### src/rtl/seg7_scan_mux_if.sv
// Bus between the digit sources and the 7-segment scanner: control and packed
// digit inputs toward the scanner, registered segment/anode drive back out.
interface seg7_scan_mux_if #(
    parameter int unsigned DIGITS = 4,
    parameter int unsigned DW     = 4,
    parameter int unsigned SW_W   = $clog2(DIGITS)
);

    logic                   mode;      // 0 = auto scan, 1 = manual select
    logic [SW_W-1:0]        sw;        // manual digit index
    logic                   blank_lz;  // 1 = blank leading zero digits
    logic [DIGITS*DW-1:0]   data;      // digit i at data[i*DW +: DW]
    logic [DW-1:0]          cnt;       // value of the selected digit
    logic [DIGITS-1:0]      an;        // active-low one-hot anode enables
    logic [SW_W-1:0]        sel;       // current digit index
    logic                   tick;      // one-cycle refresh strobe

    // Digit source / display side.
    modport master (
        output mode,
        output sw,
        output blank_lz,
        output data,
        input  cnt,
        input  an,
        input  sel,
        input  tick
    );

    // Scanner side.
    modport slave (
        input  mode,
        input  sw,
        input  blank_lz,
        input  data,
        output cnt,
        output an,
        output sel,
        output tick
    );

endinterface

### src/rtl/seg7_scan_mux.sv
// Time-multiplexed 7-segment digit scanner. One digit at a time is routed to
// the shared segment decoder; the digit index advances on a prescaled refresh
// tick (auto) or follows sw (manual). Each digit change passes through a
// dead-time window with every anode off to avoid ghosting, and leading zero
// digits can optionally be blanked. All outputs are registered.
module seg7_scan_mux #(
    parameter int unsigned DIGITS = 4,
    parameter int unsigned DW     = 4,
    parameter int unsigned DIV    = 50000,
    parameter int unsigned DEAD   = 2,
    parameter int unsigned SW_W   = $clog2(DIGITS)
) (
    input  logic            clk,
    input  logic            rst,
    seg7_scan_mux_if.slave  bus
);

    // Prescaler width; DIV >= 4 so this is always at least 2 bits.
    localparam int unsigned PW = $clog2(DIV);

    localparam logic [PW-1:0]   PRE_LAST  = PW'(DIV - 1);
    // DEAD <= DIV-2, so the dead-time count fits in the prescaler width.
    localparam logic [PW-1:0]   DEAD_LOAD = PW'(DEAD);
    localparam logic [SW_W-1:0] IDX_LAST  = SW_W'(DIGITS - 1);

    typedef enum logic [0:0] {
        StShow,
        StDead
    } state_e;

    // Prescaler and refresh strobe
    logic [PW-1:0]      pre_q, pre_d;
    logic               tick_q, tick_d;
    logic               pre_wrap;

    // Scan state
    state_e             state_q, state_d;
    logic [PW-1:0]      dcnt_q, dcnt_d;
    logic [SW_W-1:0]    idx_q, idx_d;
    logic [SW_W-1:0]    tgt_q, tgt_d;
    logic [SW_W-1:0]    idx_next;

    // Output drive
    logic [DW-1:0]      cnt_q, cnt_d;
    logic [DIGITS-1:0]  an_q, an_d;
    logic [SW_W-1:0]    sel_q, sel_d;

    // Digit lookup for the current index
    logic [DW-1:0]      cur_digit;
    logic               idx_valid;
    logic               upper_zero;
    logic               blank;

    // Prescaler next value; the strobe marks the cycle after the last count.
    always_comb begin
        pre_wrap = (pre_q == PRE_LAST);
        pre_d    = pre_wrap ? '0 : pre_q + 1'b1;
        tick_d   = pre_wrap;
    end

    // Prescaler and strobe registers; free-running in both modes.
    always_ff @(posedge clk or posedge rst) begin
        if (rst) begin
            pre_q  <= '0;
            tick_q <= 1'b0;
        end else begin
            pre_q  <= pre_d;
            tick_q <= tick_d;
        end
    end

    // Auto-scan successor index; an out-of-range index left over from manual
    // mode also restarts at digit 0.
    always_comb begin
        idx_next = (idx_q >= IDX_LAST) ? '0 : idx_q + 1'b1;
    end

    // Scan FSM next state: SHOW holds a digit, DEAD blanks between digits.
    always_comb begin
        state_d = state_q;
        dcnt_d  = dcnt_q;
        idx_d   = idx_q;
        tgt_d   = tgt_q;

        case (state_q)
            StShow: begin
                // The refresh decision uses the same wrap condition that raises
                // tick, so the anodes go dark the cycle after tick.
                if (bus.mode) begin
                    if (bus.sw != idx_q) begin
                        state_d = StDead;
                        dcnt_d  = DEAD_LOAD;
                        tgt_d   = bus.sw;
                    end
                end else if (pre_wrap) begin
                    state_d = StDead;
                    dcnt_d  = DEAD_LOAD;
                    tgt_d   = idx_next;
                end
            end
            StDead: begin
                // Ticks arriving here are dropped, not queued.
                if (dcnt_q == '0) begin
                    state_d = StShow;
                    // Manual mode re-samples sw so the latest selection wins.
                    idx_d   = bus.mode ? bus.sw : tgt_q;
                end else begin
                    dcnt_d = dcnt_q - 1'b1;
                end
            end
            default: begin
                state_d = StShow;
            end
        endcase
    end

    // Scan FSM state registers.
    always_ff @(posedge clk or posedge rst) begin
        if (rst) begin
            state_q <= StShow;
            dcnt_q  <= '0;
            idx_q   <= '0;
            tgt_q   <= '0;
        end else begin
            state_q <= state_d;
            dcnt_q  <= dcnt_d;
            idx_q   <= idx_d;
            tgt_q   <= tgt_d;
        end
    end

    // Select the current digit and check whether it is a leading zero.
    always_comb begin
        cur_digit  = '0;
        idx_valid  = 1'b0;
        upper_zero = 1'b1;
        for (int i = 0; i < DIGITS; i++) begin
            if (idx_q == SW_W'(i)) begin
                cur_digit = bus.data[i*DW +: DW];
                idx_valid = 1'b1;
            end
            if ((SW_W'(i) > idx_q) && (bus.data[i*DW +: DW] != '0)) begin
                upper_zero = 1'b0;
            end
        end
        // Digit 0 always lights so a zero value still shows something.
        blank = bus.blank_lz && (idx_q != '0) && (cur_digit == '0) && upper_zero;
    end

    // Output next values; unused indices and DEAD leave every anode off.
    always_comb begin
        an_d  = '1;
        cnt_d = idx_valid ? cur_digit : '0;
        sel_d = idx_q;
        if ((state_q == StShow) && idx_valid && !blank) begin
            an_d = ~(DIGITS'(1) << idx_q);
        end
    end

    // Output registers.
    always_ff @(posedge clk or posedge rst) begin
        if (rst) begin
            cnt_q <= '0;
            an_q  <= '1;
            sel_q <= '0;
        end else begin
            cnt_q <= cnt_d;
            an_q  <= an_d;
            sel_q <= sel_d;
        end
    end

    assign bus.cnt  = cnt_q;
    assign bus.an   = an_q;
    assign bus.sel  = sel_q;
    assign bus.tick = tick_q;

endmodule

### src/flat_wrapper.sv
// flat-port wrapper written by rule: the top's interface ports become plain ports
module seg7_scan_mux_flat 
#(
    parameter int unsigned DIGITS = 4,
    parameter int unsigned DW     = 4,
    parameter int unsigned DIV    = 50000,
    parameter int unsigned DEAD   = 2,
    parameter int unsigned SW_W   = $clog2(DIGITS)
)
  (clk, rst, bus_mode, bus_sw, bus_blank_lz, bus_data, bus_cnt, bus_an, bus_sel, bus_tick);
  seg7_scan_mux_if #(.DIGITS(DIGITS), .DW(DW), .SW_W(SW_W)) bus_i ();
  input  logic clk;
  input  logic rst;
  input wire logic [$bits(bus_i.mode)-1:0] bus_mode;
  input wire logic [$bits(bus_i.sw)-1:0] bus_sw;
  input wire logic [$bits(bus_i.blank_lz)-1:0] bus_blank_lz;
  input wire logic [$bits(bus_i.data)-1:0] bus_data;
  output wire logic [$bits(bus_i.cnt)-1:0] bus_cnt;
  output wire logic [$bits(bus_i.an)-1:0] bus_an;
  output wire logic [$bits(bus_i.sel)-1:0] bus_sel;
  output wire logic [$bits(bus_i.tick)-1:0] bus_tick;
  assign bus_i.mode = bus_mode;
  assign bus_i.sw = bus_sw;
  assign bus_i.blank_lz = bus_blank_lz;
  assign bus_i.data = bus_data;
  assign bus_cnt = bus_i.cnt;
  assign bus_an = bus_i.an;
  assign bus_sel = bus_i.sel;
  assign bus_tick = bus_i.tick;
  seg7_scan_mux #(.DIGITS(DIGITS), .DW(DW), .DIV(DIV), .DEAD(DEAD), .SW_W(SW_W)) u_core (.clk(clk), .rst(rst), .bus(bus_i));
endmodule
### config.mk
export PLATFORM = asap7
export DESIGN_NAME = seg7_scan_mux_flat
export DESIGN_NICKNAME = d
export VERILOG_FILES = /design/src/rtl/seg7_scan_mux_if.sv /design/src/rtl/seg7_scan_mux.sv /design/src/flat_wrapper.sv
export SDC_FILE = /design/constraint.sdc
export NUM_CORES = 1
export LEC_CHECK = 0
export ABC_AREA = 1
export BUFFER_PORTS_ARGS = -buffer_cell BUFx2_ASAP7_75t_R
export CORE_MARGIN = 3
export CORE_UTILIZATION = 54
export CORNER = TC
export CTS_CLUSTER_DIAMETER = 20
export DETAILED_ROUTE_END_ITERATION = 12
export GPL_TIMING_DRIVEN = 0
export PLACE_DENSITY = 0.78
export SKIP_CTS_REPAIR_TIMING = 1
export SLEW_MARGIN = 20
export SYNTH_ARGS = -nofsm -noshare
export SYNTH_HDL_FRONTEND = slang
export SYNTH_SLANG_ARGS = --single-unit
### constraint.sdc
# times in ps, capacitances in fF
create_clock -name clk -period 290 [get_ports clk]
set_input_delay 14.5 -clock clk [delete_from_list [all_inputs] [get_ports clk]]
set_output_delay 14.5 -clock clk [all_outputs]
set_load 0.5 [all_outputs]
# ---- Word level (Yosys, flattened, before mapping)
# Cells that the tools add are included.
dict set report totals {
  ff_bits 48
  output_inout_bits 11
  elab_cells 77
}
dict set report op_classes {
  add_sub_neg 3
  n_lt_le_gt_ge 4
  n_eq_ne 9
  shift 1
  mux 29
  bitwise_logic 2
  n_reduce_logical 20
}
# operator n
set op_table {}
lappend op_table {{two-way mux 16 bit} 5}
lappend op_table {{one-hot mux 16 bit (2 select lines)} 1}
lappend op_table {{two-way mux 4 bit} 6}
lappend op_table {{adder 16 x 1 -> 16 bit (second input constant)} 1}
lappend op_table {{equality test 16 bit (second input constant)} 1}
lappend op_table {{logical NOT 16 bit} 1}
lappend op_table {{subtractor 16 x 1 -> 16 bit (second input constant)} 1}
lappend op_table {{nonzero test 4 bit} 3}
lappend op_table {{two-way mux 1 bit} 11}
lappend op_table {{two-way mux 2 bit} 5}
lappend op_table {{logical AND 1 bit} 8}
lappend op_table {{inequality test 3 x 2 -> 1 bit (second input constant)} 2}
lappend op_table {{AND reduction 3 bit} 2}
lappend op_table {{equality test 2 bit (second input constant)} 2}
lappend op_table {{greater-than comparator 2 bit (first input constant)} 2}
lappend op_table {{logical NOT 4 bit} 1}
lappend op_table {{inverter 4 bit} 1}
lappend op_table {{nonzero test 2 bit} 2}
lappend op_table {{<< shifter 1 x 2 -> 4 bit (first input constant)} 1}
lappend op_table {{adder 2 x 1 -> 2 bit (second input constant)} 1}
lappend op_table {{equality test 2 x 1 -> 1 bit (second input constant)} 1}
lappend op_table {{>= comparator 2 bit (second input constant)} 1}
lappend op_table {{greater-than comparator 1 x 2 -> 1 bit (first input constant)} 1}
lappend op_table {{logical NOT 2 bit} 1}
lappend op_table {{other kinds (7)} 7}

# ---- Longest topological paths before layout
# Gate-level depths: netlist of the first run.
dict set report logic_depth {
  word_depth 11
  mapped_depth 12
  depth_no_buf 10
}

# ---- Worst setup path after synthesis of the first run
# OpenSTA, ideal clock, no wires.
dict set report synth_timing {
  path_kind {reg-to-reg}
  start {register u_core.dcnt_q[0]}
  end {register u_core.dcnt_q[0]}
  setup_ps 27.8
  arrival_time_ps 307.0
  required_time_ps 262.2
  setup_slack_ps -44.7
  path_stages_with_launch 11
  path_buffers 1
  synth_period_minus_slack_ps 334.7
  cell_sequence {DFFASRHQNx1 NAND2x2 NOR2x2 NAND2x2 NOR3x2 NAND3x2 NOR2x2 AOI21x1 BUFx12f NAND2x1 OAI21x1}
}
dict set report synth_via {
  elab_chain_len 3
  elab_cells_between_ends 6
}
# element line
set synth_lines {}
lappend synth_lines {{start, declared} seg7_scan_mux.sv:38} ;# logic [PW-1:0] dcnt_q, dcnt_d;
lappend synth_lines {{start signal, assigned} seg7_scan_mux.sv:126} ;# dcnt_q <= dcnt_d;
lappend synth_lines {{subtractor 16 x 1 -> 16 bit / logical NOT 16 bit (equally long branches)} {seg7_scan_mux.sv:108, seg7_scan_mux.sv:103}}
lappend synth_lines {{two-way mux 16 bit / inequality test 2 bit (equally long branches)} -}
lappend synth_lines {{one-hot mux 16 bit (2 select lines) / AND reduction 3 bit (equally long branches)} -}
# Parallel ways exist; a longest one is shown, timed or not. The select of a mux whose other input is x is not followed.
# A chain may end at the register's enable or synchronous reset.

# ---- Final worst setup path of the first run
dict set report layout_timing {
  start {register u_core.dcnt_q[5]}
  end {register u_core.dcnt_q[13]}
}
# Same word-level chain as after synthesis.

==> impl_summary.txt, run 1 <==
----------------------------------------------------
[Timing]
  Final clock period utilization by the worst path ... 110%
  Hold_ws ... about 3.2 ps
  Max Clk Rate ... between 3000 and 4000 MHz
  Setup TNS ... -478 ps
  Final Max Tran Viols ... 0
  Final critical delay including setup and external delays ... between 300 and 400 ps
  Finish-stage setup viols ... 24
  Worst-case clock skew ... approximately 7.2 ps
  Worst slew pin tran ... 70.9 ps
  Hold Vio Cnt, Final ... 0
  Post-layout worst setup margin ... -30.2 ps
  Relative slew margins ... between 70% and 80%
  Unrepaired setup endpoints after global routing ... true

[Clocking]
  CTS root buffer ... BUFx2
  Clock tree from TritonCTS ... built
  TritonCTS Sinks ... 48
  Clock-pin transition on the worst setup and hold timing paths ... 50 ps
  Number of levels in the clock H-tree ... 2
  Worst-skew pair later-pin latency ... a little under 60 ps
  Max Root-Sink Buffers ... 2
  Number of buffers created by CTS ... 5

[Cells and area]
  Antenna diode count ... 0
  Filler cell count in the final layout ... around 360
  Share of layout cells above drive strength 1 ... roughly two fifths
  Final-stage net count ... around 470
  Area overhead of the layout relative to synthesis ... 31.8%

[Placement]
  Final RePlAce weighted congestion ... 0.496
  Count of input and output buffers ... 32
  HPWL Detailed ... between 500 and 600 microns

[Drt]
  Detailed Route Iter0 Violations ... 47
  Detailed-route DRC error count ... 0
  Router iterations before antenna repair ... 2
  Via density per instance ... between 5 and 6
  Final routed wire length divided by cell count ... approximately 1.6 microns
  Routed vias ... between 2000 and 3000
  Final antenna-violating net count ... 0
  Final WL ... 806 microns

[Logic synthesis]
  Post-synthesis cell count ... about 300
  Post-synthesis sequential element count ... 48
  Yosys warning total ... 1
  Netlist area before placement ... 42.8 sq um
  Avg Synthesized Cell Area ... 0.147 sq um
  Top-area cell type share of the netlist area ... between 40 and 50%
  Count of different cell masters after synthesis ... 35
  Top post-synthesis cells by area ... DFFASRHQNx1, NAND2x1, OAI21x1
  Proportion of synthesized chip area in sequential cells ... ~43%
  Yosys top cell by area ... DFFASRHQNx1

[Global routing]
  Global-route wire length before repair ... 1200 microns
  Vias in the first global route ... around 2700
  Remaining Overflow, GRT ... 0
  Maximum number of pins on one net before global-route repair ... 22
  Aggregate global-route resource usage ... between 4 and 5%

[Die]
  Total die area ... around 220 sq um
  Number of placement rows ... 32
  Y dimension of the die ... roughly 15 microns
  Effective utilization at floorplan ... a little under three fifths
  Number of placed I/O pins ... 33
  Die Width ... approximately 15 microns
  Core Box Area ... 76.5 sq um

[Pwr]
  Power per unit of standard cell area ... 4600 nW/um^2
  Leakage power summed over all cells ... around 52 nW
  Maximum resistive drop on vdd ... slightly below 0.002 V

[Worst setup path]
  Crit Reg-Reg Startpoint ... u_core.dcnt_q[5]$_DFFE_PP0P_
  Critical path startpoint ... u_core.dcnt_q[5]$_DFFE_PP0P_
  Launching element type of the critical path ... register
  Worst path arrival time ... between 300 and 400 ps
  Worst stage delay on the critical path ... 83 ps
  Kind of cell adding the most delay to the critical path ... simple AND/OR/NAND/NOR gates
  Capturing instance or port of the critical path ... u_core.dcnt_q[13]$_DFFE_PP0P_
  Cell-by-cell listing of the critical path ... NAND2x2 -> NOR2x2 -> NAND2x2 -> NOR3x2 -> NAND3x2 -> NOR2x2 -> AOI21x1 -> BUFx12f -> NAND2x1 -> OAI21x1
  Crit Path Category ... register to register
  Worst flop-to-flop path endpoint ... u_core.dcnt_q[13]$_DFFE_PP0P_
  Worst R2R Setup Slack ... -30 ps
  Critical-path cell with the highest stage delay ... DFFASRHQNx1
  Required time of the critical path ... between 300 and 400 ps
  Buffers plus inverters on the worst setup path ... 1
  Count of cells along the worst register-to-register path ... 10
  Critical path peak fanout ... 10
  Stages on worst setup path ... 10
  Type of element capturing the critical path ... register

[Outcome]
  Outcome ... finished, violations left
  Failing checks ... negative setup slack

[Min path]
  Path type of the worst min-delay path ... primary input to register

[Flow run]
  Number of maximum-capacitance constraint violations ... 0

----------------------------------------------------
## cells in the final DEF, fill, tap and decap left out
cell type	count
AND2x2	8
AND3x1	8
AND4x1	1
AND4x2	2
AND5x1	2
AO21x1	8
AO221x1	1
AO22x1	1
AOI21x1	10
AOI221x1	1
AOI22x1	2
BUFx10	1
BUFx12f	3
BUFx2	55
BUFx3	46
BUFx5	1
BUFx6f	4
DFFASRHQNx1	48
INVx1	49
INVx2	4
INVx3	2
INVx4	1
INVx6	2
NAND2x1	32
NAND2x2	13
NAND3x1	6
NAND3x2	4
NOR2x1	17
NOR2x2	8
NOR3x1	3
NOR3x2	1
OA21x2	4
OA22x2	1
OAI21x1	23
OR2x4	1
OR3x1	3
OR4x1	3
TIEHIx1	48
XNOR2x2	5
XOR2x2	13
## cell type report
type                            instances  area (sq um)  share of cell area, %
Multi-Input combinational cell        181          21.7                   38.4
Timing Repair Buffer                   98          8.34                   14.8
Tie cell                               48          2.10                   3.72
Buffer                                  7          1.02                   1.81
Inverter                               55          2.57                   4.55
Tap cell                               64          1.87                   3.31
Sequential cell                        48          18.2                   32.3
Clock inverter                          3         0.277                  0.491
Clock buffer                            5         0.365                  0.646
## kinds of logic after synthesis
group | synth area share (%)
compound gates | 13.7
xor+xnor | 6.75
other cells | 0.102
buf+inv | 8.21
flops | 42.5
simple gates | 28.7
## power breakdown
part | total [mW] | leakage [nW] | internal [mW] | switching (mW)
combinational | 0.0286 | 42.8 | 0.0130 | 0.0155
clock | 0.0920 | 0.674 | 0.0236 | 0.0684
sequential | 0.139 | 8.37 | 0.138 | 0.000726
total | 0.260 | 51.9 | 0.175 | 0.0847
## state kept, by name (all words and copies together), names as in the netlist
register,count
u_core.dcnt_q,16
u_core.bus.sel,2
u_core.idx_q,2
u_core.pre_q,16
u_core.tgt_q,2
u_core.bus.tick,1
u_core.state_q,1
u_core.bus.an,4
u_core.bus.cnt,4
## worst min-delay path, stage by stage
cell	delay, ps
BUFx2	15
AND3x1	17
NOR3x1	14
BUFx2	19
INVx1	6
## metal layers
layer | track usage (%) | routed length, microns
M3 | 8.51 | 439
M4 | 1.33 | 44
M5 | 2.32 | 63
M2 | 7.48 | 259
M6 | 0 | 0
M7 | 0 | 0
## per-stage QoR
stage,util (%),instances,power [mW],area (sq um),worst slack (ps)
3_5_place_dp,64.8,437,0.169,49.6,-65.9
3_3_place_gp,64.2,435,0.167,49.1,-65.2
5_1_grt,73.7,509,0.269,56.4,-40.0
2_1_floorplan,-,339,0.159,44.9,-42.3
6_report,73.7,509,0.260,56.4,-30.2
4_1_cts,65.6,445,0.257,50.2,-72.9
## Yosys cell counts, drive strengths merged
cell / instances
OR2: 1
NAND3: 10
OAI21: 23
AOI21: 10
AOI22: 2
AND4: 3
AO221: 1
OA21: 4
NAND2: 45
NOR3: 4
INV: 55
AO22: 1
OR3: 3
AND3: 8
OA22: 1
AND5: 2
AOI221: 1
AO21: 8
XOR2: 13
XNOR2: 5
OR4: 3
NOR2: 25
DFFASRHQN: 48
AND2: 8
TIEHI: 1
BUF: 7
## how the worst min path moves through the flow
| stage | from | cells past startpoint | endpoint |
|---|---|---|---|
| after floorplan | bus_data[13] | 1 | u_core.bus.cnt[1]$_DFF_PP0_ |
| after global placement | bus_data[13] | 2 | u_core.bus.cnt[1]$_DFF_PP0_ |
| after detailed placement | rst | 2 | u_core.pre_q[0]$_DFF_PP0_ |
| after CTS | rst | 2 | u_core.pre_q[0]$_DFF_PP0_ |
| after global routing | bus_data[4] | 5 | u_core.bus.cnt[0]$_DFF_PP0_ |
| final | bus_data[4] | 5 | u_core.bus.cnt[0]$_DFF_PP0_ |
(Power assumes the default switching activity.)
==> run 2: changes to the inputs <==
--- a/config.mk
+++ b/config.mk
@@ -8,12 +8,12 @@
 export ABC_AREA = 1
 export BUFFER_PORTS_ARGS = -buffer_cell BUFx2_ASAP7_75t_R
 export CORE_MARGIN = 3
-export CORE_UTILIZATION = 54
+export CORE_UTILIZATION = 59
 export CORNER = TC
 export CTS_CLUSTER_DIAMETER = 20
 export DETAILED_ROUTE_END_ITERATION = 12
 export GPL_TIMING_DRIVEN = 0
-export PLACE_DENSITY = 0.78
+export PLACE_DENSITY = 0.81
 export SKIP_CTS_REPAIR_TIMING = 1
 export SLEW_MARGIN = 20
 export SYNTH_ARGS = -nofsm -noshare
==> constraint.sdc (replaced) <==
# times in ps, capacitances in fF
create_clock -name clk -period 320 [get_ports clk]
set_input_delay 16 -clock clk [delete_from_list [all_inputs] [get_ports clk]]
set_output_delay 16 -clock clk [all_outputs]
set_load 2 [all_outputs]
==> run 2 against run 1 <==
  * The run still ends with negative setup slack unresolved
  * Clock skew down 0.32 ps
  * Design area down 3.7%
  * First-iteration DRC count up 96%
  * Die area down 5.1%
  * Sequential share of layout area up 1.2 points
  * Largest power group unchanged
  * Combinational power down 6%
  * Hold slack better by 4.5 ps
  * Sequential power down 9%
  * Global-route usage up 0.15 points
  * Highest routed layer unchanged
  * Register-to-register slack better by 26 ps
  * Non-clock buffer count down 14
==> impl_summary.txt, run 2 (same netlist as run 1, synthesis figures left out) <==
----------------------------------------------------
[Outcome]
  Outcome ... finished, violations left (unchanged)
  Failing checks ... negative setup slack (unchanged)

[Min path]
  Hold Crit Endpoint ... u_core.bus.cnt[0]$_DFF_PP0_ (unchanged)
  Path type of the worst min-delay path ... primary input to register (unchanged)
  Number of cells on the worst hold path ... 5 (unchanged)
  Worst min-delay path startpoint ... bus_data[4] (unchanged)

[Drt]
  Final WL ... 776 microns (was 806 microns)
  Via density per instance ... 5.82 (was 5.76)
  Final routed wire length divided by cell count ... 1.58 microns (about the same)
  M4 Wirelength ... 48 microns (was 44 microns)
  Final antenna-violating net count ... 0 (unchanged)
  M3 routed wirelength ... 398 microns (was 439 microns)
  Total routed wire length on the M2 layer ... 261 microns (was 259 microns)
  Router iterations before antenna repair ... 3 (was 2)
  Routed vias ... 2850 (was 2934)
  Detailed-route DRC error count ... 0 (unchanged)
  Detailed Route Iter0 Violations ... 92 (was 47)

[Timing]
  Final clock period utilization by the worst path ... 101% (was 110%)
  Hold_ws ... 7.68 ps (was 3.23 ps)
  Hold Vio Cnt, Final ... 0 (unchanged)
  Final Max Tran Viols ... 0 (unchanged)
  Worst-case clock skew ... 6.83 ps (was 7.15 ps)
  Final critical delay including setup and external delays ... 325 ps (was 320 ps)
  Finish-stage setup viols ... 5 (was 24)
  Unrepaired setup endpoints after global routing ... true (unchanged)
  Worst slew pin tran ... 70.9 ps (about the same)
  Post-layout worst setup margin ... -4.66 ps (was -30.2 ps)
  Relative slew margins ... 77.9% (was 77.8%)
  Max Clk Rate ... 3080 MHz (was 3120 MHz)

[Global routing]
  Vias in the first global route ... 2495 (was 2654)
  Global-route wire length before repair ... 1170 microns (was 1200 microns)
  Aggregate global-route resource usage ... 4.19% (was 4.04%)
  Remaining Overflow, GRT ... 0 (unchanged)
  Maximum number of pins on one net before global-route repair ... 26 (was 22)

[Clocking]
  Worst-skew pair later-pin latency ... 57 ps (was 59 ps)
  Clock-pin transition on the worst setup and hold timing paths ... 44 ps (was 50 ps)
  Number of buffers created by CTS ... 5 (unchanged)
  Max Root-Sink Buffers ... 2 (unchanged)
  Clock tree from TritonCTS ... built (unchanged)
  Number of levels in the clock H-tree ... 2 (unchanged)
  TritonCTS Sinks ... 48 (unchanged)
  CTS root buffer ... BUFx2 (unchanged)

[Pwr]
  Maximum resistive drop on vdd ... 0.00148 V (was 0.00198 V)
  Power per unit of standard cell area ... 4180 nW/um^2 (was 4600 nW/um^2)
  Leakage power summed over all cells ... 47.9 nW (was 51.9 nW)

[Cells and area]
  Area overhead of the layout relative to synthesis ... 26.9% (was 31.8%)
  Antenna diode count ... 0 (unchanged)
  Post-route insts no fill ... 490 (was 509)
  Filler cell count in the final layout ... 328 (was 357)
  Final std cell area, no fill ... 54.3 sq um (was 56.4 sq um)
  Share of the core filled with cells ... 79.1% (was 73.7%)
  Share of layout cells above drive strength 1 ... 35.6% (was 40.2%)
  Final-stage net count ... 452 (was 466)
  Biggest registers after layout ... u_core.dcnt_q x16, u_core.pre_q x16 (unchanged)
  Commonest non-fill, non-tap cell in the layout ... BUFx2 (unchanged)
  Leading cell types in the layout, fill and taps excluded ... BUFx2, INVx1, DFFASRHQNx1, TIEHIx1, NAND2x1 (was BUFx2, INVx1, DFFASRHQNx1, TIEHIx1, BUFx3)

[Placement]
  Final RePlAce weighted congestion ... 0.516 (was 0.496)
  Cell area after placement ... 49.6 sq um (unchanged)
  Count of input and output buffers ... 32 (unchanged)
  HPWL Detailed ... 588 microns (was 598 microns)
  Count of placed standard cells including taps ... 433 (was 437)
  DP Worst Slack ... -35.6 ps (was -65.9 ps)

[Worst setup path]
  Worst flop-to-flop path endpoint ... u_core.dcnt_q[7]$_DFFE_PP0P_ (was u_core.dcnt_q[13]$_DFFE_PP0P_)
  Crit Reg-Reg Startpoint ... u_core.dcnt_q[5]$_DFFE_PP0P_ (unchanged)
  Required time of the critical path ... 358 ps (was 328 ps)
  Critical path peak fanout ... 5 (was 10)
  Count of cells along the worst register-to-register path ... 10 (unchanged)
  Critical-path cell with the highest stage delay ... DFFASRHQNx1 (unchanged)
  Worst path arrival time ... 363 ps (was 358 ps)
  Worst R2R Setup Slack ... -5 ps (was -30 ps)
  Worst stage delay on the critical path ... 86 ps (was 83 ps)
  Cell-by-cell listing of the critical path ... NAND2x2 -> NOR2x2 -> NAND2x2 -> NOR3x2 -> NAND3x2 -> NOR2x2 -> AOI21x1 -> BUFx3 -> OAI21x1 -> NAND2x1 (was NAND2x2 -> NOR2x2 -> NAND2x2 -> NOR3x2 -> NAND3x2 -> NOR2x2 -> AOI21x1 -> BUFx12f -> NAND2x1 -> OAI21x1)
  Crit Path Category ... register to register (unchanged)
  Launching element type of the critical path ... register (unchanged)
  Type of element capturing the critical path ... register (unchanged)

[Die]
  Core Box Area ... 68.7 sq um (was 76.5 sq um)
  Number of placed I/O pins ... 33 (unchanged)
  Total die area ... 211 sq um (was 222 sq um)
  Effective utilization at floorplan ... 62.3% (was 55.9%)
  Number of placement rows ... 30 (was 32)
  Y dimension of the die ... 14.5 microns (was 14.9 microns)
  Die Width ... 14.5 microns (was 14.9 microns)

[Flow run]
  Number of maximum-capacitance constraint violations ... 0 (unchanged)

----------------------------------------------------
run 2: cell type report:
cell class                 count  area (sq um)  area share (%)
buffer                         7          1.01            1.85
multi-input combinational    181          21.1            38.8
timing repair buffer          84          7.13            13.1
clock buffer                   5         0.365           0.671
tap                           60          1.75            3.22
inverter                      55          2.52            4.65
tie                           48          2.10            3.87
clock inverter                 2         0.146           0.269
sequential                    48          18.2            33.5
run 2: worst max-delay path by stage:
stage,from,endpoint,slack [ps]
CTS,u_core.dcnt_q[5]$_DFFE_PP0P_,u_core.dcnt_q[0]$_DFFE_PP0P_,-43
detailed placement,u_core.dcnt_q[0]$_DFFE_PP0P_,u_core.dcnt_q[0]$_DFFE_PP0P_,-36
finish,u_core.dcnt_q[5]$_DFFE_PP0P_,u_core.dcnt_q[7]$_DFFE_PP0P_,-5
global route,u_core.dcnt_q[5]$_DFFE_PP0P_,u_core.dcnt_q[1]$_DFFE_PP0P_,-13
floorplan,u_core.dcnt_q[0]$_DFFE_PP0P_,u_core.dcnt_q[0]$_DFFE_PP0P_,-12
global placement,u_core.dcnt_q[0]$_DFFE_PP0P_,u_core.dcnt_q[3]$_DFFE_PP0P_,-32
run 2: critical path, delay by kind of cell (launching register included):
kind	cells	cell delay, ps
AOI/OAI and AO/OA	2	37
buffers and inverters	1	32
DFF	1	86
and+or+nand+nor	7	147
run 2: report_power, final:
| part | switching, mW | internal [mW] | total [mW] |
|---|---|---|---|
| registers | 0.000634 | 0.125 | 0.126 |
| clock network | 0.0556 | 0.0187 | 0.0744 |
| logic | 0.0144 | 0.0123 | 0.0268 |
run 2: metal layers:
metal  track usage (%)  part of all wire (%)  up-vias
M1                   -                     -     1138
M2                8.56                    34     1527
M3                8.45                    51      139
M4               0.916                   6.2       46
M5                2.45                   8.9        0
M6                   0                     0        0
M7                   0                     0        -
run 2: per-stage QoR:
step           total power [mW]  setup TNS, ps
5_1_grt                   0.235           -120
3_5_place_dp              0.154           -426
4_1_cts                   0.225           -526
6_report                  0.227          -16.3
2_1_floorplan             0.144           -105
3_3_place_gp              0.152           -375
==> run 3: changes to the inputs <==
--- a/config.mk
+++ b/config.mk
@@ -5,16 +5,16 @@
 export SDC_FILE = /design/constraint.sdc
 export NUM_CORES = 1
 export LEC_CHECK = 0
-export ABC_AREA = 1
-export BUFFER_PORTS_ARGS = -buffer_cell BUFx2_ASAP7_75t_R
 export CORE_MARGIN = 3
-export CORE_UTILIZATION = 59
+export CORE_UTILIZATION = 60
 export CORNER = TC
 export CTS_CLUSTER_DIAMETER = 20
 export DETAILED_ROUTE_END_ITERATION = 12
+export DONT_BUFFER_PORTS = 1
 export GPL_TIMING_DRIVEN = 0
-export PLACE_DENSITY = 0.81
+export PLACE_DENSITY = 0.78
 export SKIP_CTS_REPAIR_TIMING = 1
+export SKIP_LAST_GASP = 1
 export SLEW_MARGIN = 20
 export SYNTH_ARGS = -nofsm -noshare
 export SYNTH_HDL_FRONTEND = slang
==> run 3 against run 2 <==
  * The flow still finishes with violations (negative setup slack)
  * Die area shrank 6.8%
  * Setup slack lost 1.2 ps
  * Count of clock-buffer cells in the layout is the same
  * Via count shrank 2.5%
  * Critical path type unchanged
==> impl_summary.txt, run 3 <==
----------------------------------------------------
[Timing]
  Worst slew pin tran ... 78.8 ps (was 70.9 ps)
  Relative slew margins ... 75.4% (was 77.9%)
  Post-layout worst setup margin ... -5.87 ps (was -4.66 ps)
  Final clock period utilization by the worst path ... 102% (was 101%)
  Finish-stage setup viols ... 1 (was 5)
  Max Clk Rate ... 3070 MHz (was 3080 MHz)
  Final Max Tran Viols ... 0 (unchanged)
  Hold Vio Cnt, Final ... 0 (unchanged)
  Unrepaired setup endpoints after global routing ... true (unchanged)
  Final critical delay including setup and external delays ... 326 ps (was 325 ps)
  Setup TNS ... -5.87 ps (was -16.3 ps)
  Worst-case clock skew ... 7.65 ps (was 6.83 ps)

[Drt]
  Via density per instance ... 6.52 (was 5.82)
  M3 routed wirelength ... 373 microns (was 398 microns)
  Detailed Route Iter0 Violations ... 94 (was 92)
  Final antenna-violating net count ... 0 (unchanged)
  M4 Wirelength ... 75 microns (was 48 microns)
  Routed vias ... 2779 (was 2850)
  Final WL ... 760 microns (was 776 microns)
  Final routed wire length divided by cell count ... 1.78 microns (was 1.58 microns)
  Router iterations before antenna repair ... 4 (was 3)
  Detailed-route DRC error count ... 0 (unchanged)
  Total routed wire length on the M2 layer ... 261 microns (unchanged)

[Pwr]
  Switching share of power ... 38.9% (was 31.1%)
  Pwr Total ... 622 uW (was 227 uW)
  Leakage power summed over all cells ... 34.7 nW (was 47.9 nW)
  Power per unit of standard cell area ... 13200 nW/um^2 (was 4180 nW/um^2)
  Net Sw Power ... 242 uW (was 70.7 uW)
  Cell-internal power ... 380 uW (was 156 uW)
  Maximum resistive drop on vdd ... 0.00370 V (was 0.00148 V)
  Sequential share of power ... 39.4% (was 55.5%)
  Comb pwr share ... 47.3% (was 11.8%)
  Fraction of power consumed by the clock network ... 13.3% (was 32.7%)

[Die]
  Die Width ... 14.0 microns (was 14.5 microns)
  Total die area ... 196 sq um (was 211 sq um)
  Number of placed I/O pins ... 33 (unchanged)
  Y dimension of the die ... 14.0 microns (was 14.5 microns)
  Number of placement rows ... 28 (was 30)
  Core Box Area ... 60.0 sq um (was 68.7 sq um)
  Effective utilization at floorplan ... 64.2% (was 62.3%)

[Cells and area]
  Sequential cell area ... 18.2 sq um (unchanged)
  Leading cell types in the layout, fill and taps excluded ... BUFx2, DFFASRHQNx1, TIEHIx1 (was BUFx2, INVx1, DFFASRHQNx1, TIEHIx1, NAND2x1)
  Share of the core filled with cells ... 78.3% (was 79.1%)
  Filler cell count in the final layout ... 276 (was 328)
  Area overhead of the layout relative to synthesis ... 22.0% (was 26.9%)
  Biggest registers after layout ... u_core.dcnt_q x16, u_core.pre_q x16 (unchanged)
  Antenna diode count ... 0 (unchanged)
  Final-stage net count ... 391 (was 452)
  Commonest non-fill, non-tap cell in the layout ... BUFx2 (unchanged)
  Share of layout cells above drive strength 1 ... 34.9% (was 35.6%)
  Final std cell area, no fill ... 47.0 sq um (was 54.3 sq um)
  Footprint of the multi-input gates ... 18.0 sq um (was 21.1 sq um)

[Min path]
  Worst min-delay path startpoint ... bus_data[3] (was bus_data[4])
  Hold Crit Endpoint ... u_core.bus.cnt[3]$_DFF_PP0_ (was u_core.bus.cnt[0]$_DFF_PP0_)
  Number of cells on the worst hold path ... 5 (unchanged)
  Path type of the worst min-delay path ... primary input to register (unchanged)

[Worst setup path]
  Crit Reg-Reg Startpoint ... u_core.pre_q[0]$_DFF_PP0_ (was u_core.dcnt_q[5]$_DFFE_PP0P_)
  Worst stage delay on the critical path ... 82 ps (was 86 ps)
  Worst flop-to-flop path endpoint ... u_core.pre_q[14]$_DFF_PP0_ (was u_core.dcnt_q[7]$_DFFE_PP0P_)
  Worst path arrival time ... 370 ps (was 363 ps)
  Count of cells along the worst register-to-register path ... 5 (was 10)
  Crit Path Category ... register to register (unchanged)
  Worst R2R Setup Slack ... -6 ps (was -5 ps)
  Type of element capturing the critical path ... register (unchanged)
  Required time of the critical path ... 364 ps (was 358 ps)
  Critical-path cell with the highest stage delay ... DFFASRHQNx1 (unchanged)
  Kind of cell adding the most delay to the critical path ... simple AND/OR/NAND/NOR gates (unchanged)
  Buffers plus inverters on the worst setup path ... 0 (was 1)
  Critical path peak fanout ... 6 (was 5)
  Cell-by-cell listing of the critical path ... OR4x2 -> OR5x2 -> OR4x1 -> XOR2x2 -> AND2x2 (was NAND2x2 -> NOR2x2 -> NAND2x2 -> NOR3x2 -> NAND3x2 -> NOR2x2 -> AOI21x1 -> BUFx3 -> OAI21x1 -> NAND2x1)
  Launching element type of the critical path ... register (unchanged)

[Outcome]
  Outcome ... finished, violations left (unchanged)
  Failing checks ... negative setup slack (unchanged)

[Placement]
  HPWL Detailed ... 526 microns (was 588 microns)
  Count of input and output buffers ... 0 (was 32)
  Final RePlAce weighted congestion ... 0.567 (was 0.516)
  Cell area after placement ... 42.7 sq um (was 49.6 sq um)

[Logic synthesis]
  Dominant register cell in the synthesized netlist ... DFFASRHQNx1 (unchanged)
  Avg Synthesized Cell Area ... 0.143 sq um (was 0.147 sq um)
  Top post-synthesis cells by area ... DFFASRHQNx1, NOR2x1, INVx1 (was DFFASRHQNx1, NAND2x1, OAI21x1)
  Count of different cell masters after synthesis ... 31 (was 35)
  Fraction of registers with async set/reset ... 100% (unchanged)
  Most repeated cell in the gate-level netlist after synthesis ... DFFASRHQNx1 (was INVx1)
  Most common library cells after synthesis ... DFFASRHQNx1, INVx1, NOR2x1 (was INVx1, DFFASRHQNx1, NAND2x1)
  Proportion of synthesized chip area in sequential cells ... 47.3% (was 42.5%)
  Post-synthesis sequential element count ... 48 (unchanged)
  Yosys top cell by area ... DFFASRHQNx1 (unchanged)
  Yosys warning total ... 1 (unchanged)
  Netlist area before placement ... 38.5 sq um (was 42.8 sq um)
  Top-area cell type share of the netlist area ... 47.3% (was 42.5%)
  Post-synthesis cell count ... 269 (was 292)

[Global routing]
  Maximum number of pins on one net before global-route repair ... 20 (was 26)
  Global-route wire length before repair ... 1070 microns (was 1170 microns)
  Vias in the first global route ... 2218 (was 2495)
  Aggregate global-route resource usage ... 4.16% (was 4.19%)
  Remaining Overflow, GRT ... 0 (unchanged)

[Flow run]
  Number of maximum-capacitance constraint violations ... 0 (unchanged)

[Clocking]
  TritonCTS Sinks ... 48 (unchanged)
  Worst-skew pair later-pin latency ... 60 ps (was 57 ps)
  Max Root-Sink Buffers ... 2 (unchanged)
  Number of buffers created by CTS ... 5 (unchanged)
  Clock tree from TritonCTS ... built (unchanged)
  CTS root buffer ... BUFx2 (unchanged)
  Clock-pin transition on the worst setup and hold timing paths ... 50 ps (was 44 ps)
  Number of levels in the clock H-tree ... 2 (unchanged)

----------------------------------------------------
run 3: cell types whose count changed in the layout (fill, tap and decap cells not counted), sizes merged, moves of 6 or more:
cell	previous run	this run
XOR2	13	6
OR3	3	13
NAND3	10	1
OAI21	23	9
OA21	4	11
AND3	8	15
BUF	96	62
NAND2	45	12
INV	57	41
OA211	0	11
OR2	1	7
AND2	8	15
run 3: cell families (layout without fill, tap and decap cells):
logic type             count (synthesis)  count (layout)  synth area share, %
AO/OA/AOI/OAI                         60              60                 17.7
XOR/XNOR                              12              12                 5.00
buffers and inverters                 49             103                 6.44
flip-flops                            48              48                 47.3
other                                  1              48                0.114
AND/OR/NAND/NOR                       99              99                 23.5
run 3: metrics by stage:
stage,setup slack [ps],std cells,hold WS [ps]
floorplan,3.11,316,36.2
global placement,-9.56,372,37.3
detailed placement,-10.2,374,13.1
CTS,-20.8,382,-58.8
global route,-12.0,426,3.47
finish,-5.87,426,4.80
run 3: power by group through the flow:
stage,Clock (mW),Sequential [mW],Combinational (mW)
after floorplan,0,0.247,0.232
after global placement,0,0.251,0.252
after detailed placement,0,0.251,0.257
after CTS,0.0832,0.245,0.257
after global routing,0.0880,0.248,0.308
final,0.0828,0.245,0.294
run 3: worst max-delay path by stage:
stage,from,to,slack (ps),cells past startpoint
floorplan,u_core.pre_q[0]$_DFF_PP0_,u_core.pre_q[14]$_DFF_PP0_,3,5
global placement,u_core.pre_q[0]$_DFF_PP0_,u_core.pre_q[14]$_DFF_PP0_,-10,5
detailed placement,u_core.pre_q[0]$_DFF_PP0_,u_core.pre_q[14]$_DFF_PP0_,-10,5
CTS,u_core.pre_q[0]$_DFF_PP0_,u_core.pre_q[14]$_DFF_PP0_,-21,5
global route,u_core.pre_q[0]$_DFF_PP0_,u_core.pre_q[14]$_DFF_PP0_,-12,5
finish,u_core.pre_q[0]$_DFF_PP0_,u_core.pre_q[14]$_DFF_PP0_,-6,5
run 3: tightest hold or removal path, delay by kind of cell:
kind,cells,cell delay [ps]
AOI/OAI and AO/OA,2,38
buffers and inverters,2,26
and+or+nand+nor,1,5
run 3: per-layer routing:
metal  track usage [%]  part of all wire, %
M2                9.38                   34
M3                7.30                   49
M7                   0                    0
M5                2.84                  6.6
M4               0.926                  9.9
M6                   0                    0
run 3: cell type report:
| type | instances | area share [%] |
|---|---|---|
| Sequential cell | 48 | 38.7 |
| Multi-Input combinational cell | 171 | 38.3 |
| Timing Repair Buffer | 47 | 8.41 |
| Tie cell | 48 | 4.47 |
| Inverter | 38 | 3.57 |
| Tap cell | 56 | 3.48 |
| Buffer | 10 | 1.71 |
| Clock buffer | 5 | 0.776 |
| Clock inverter | 3 | 0.590 |
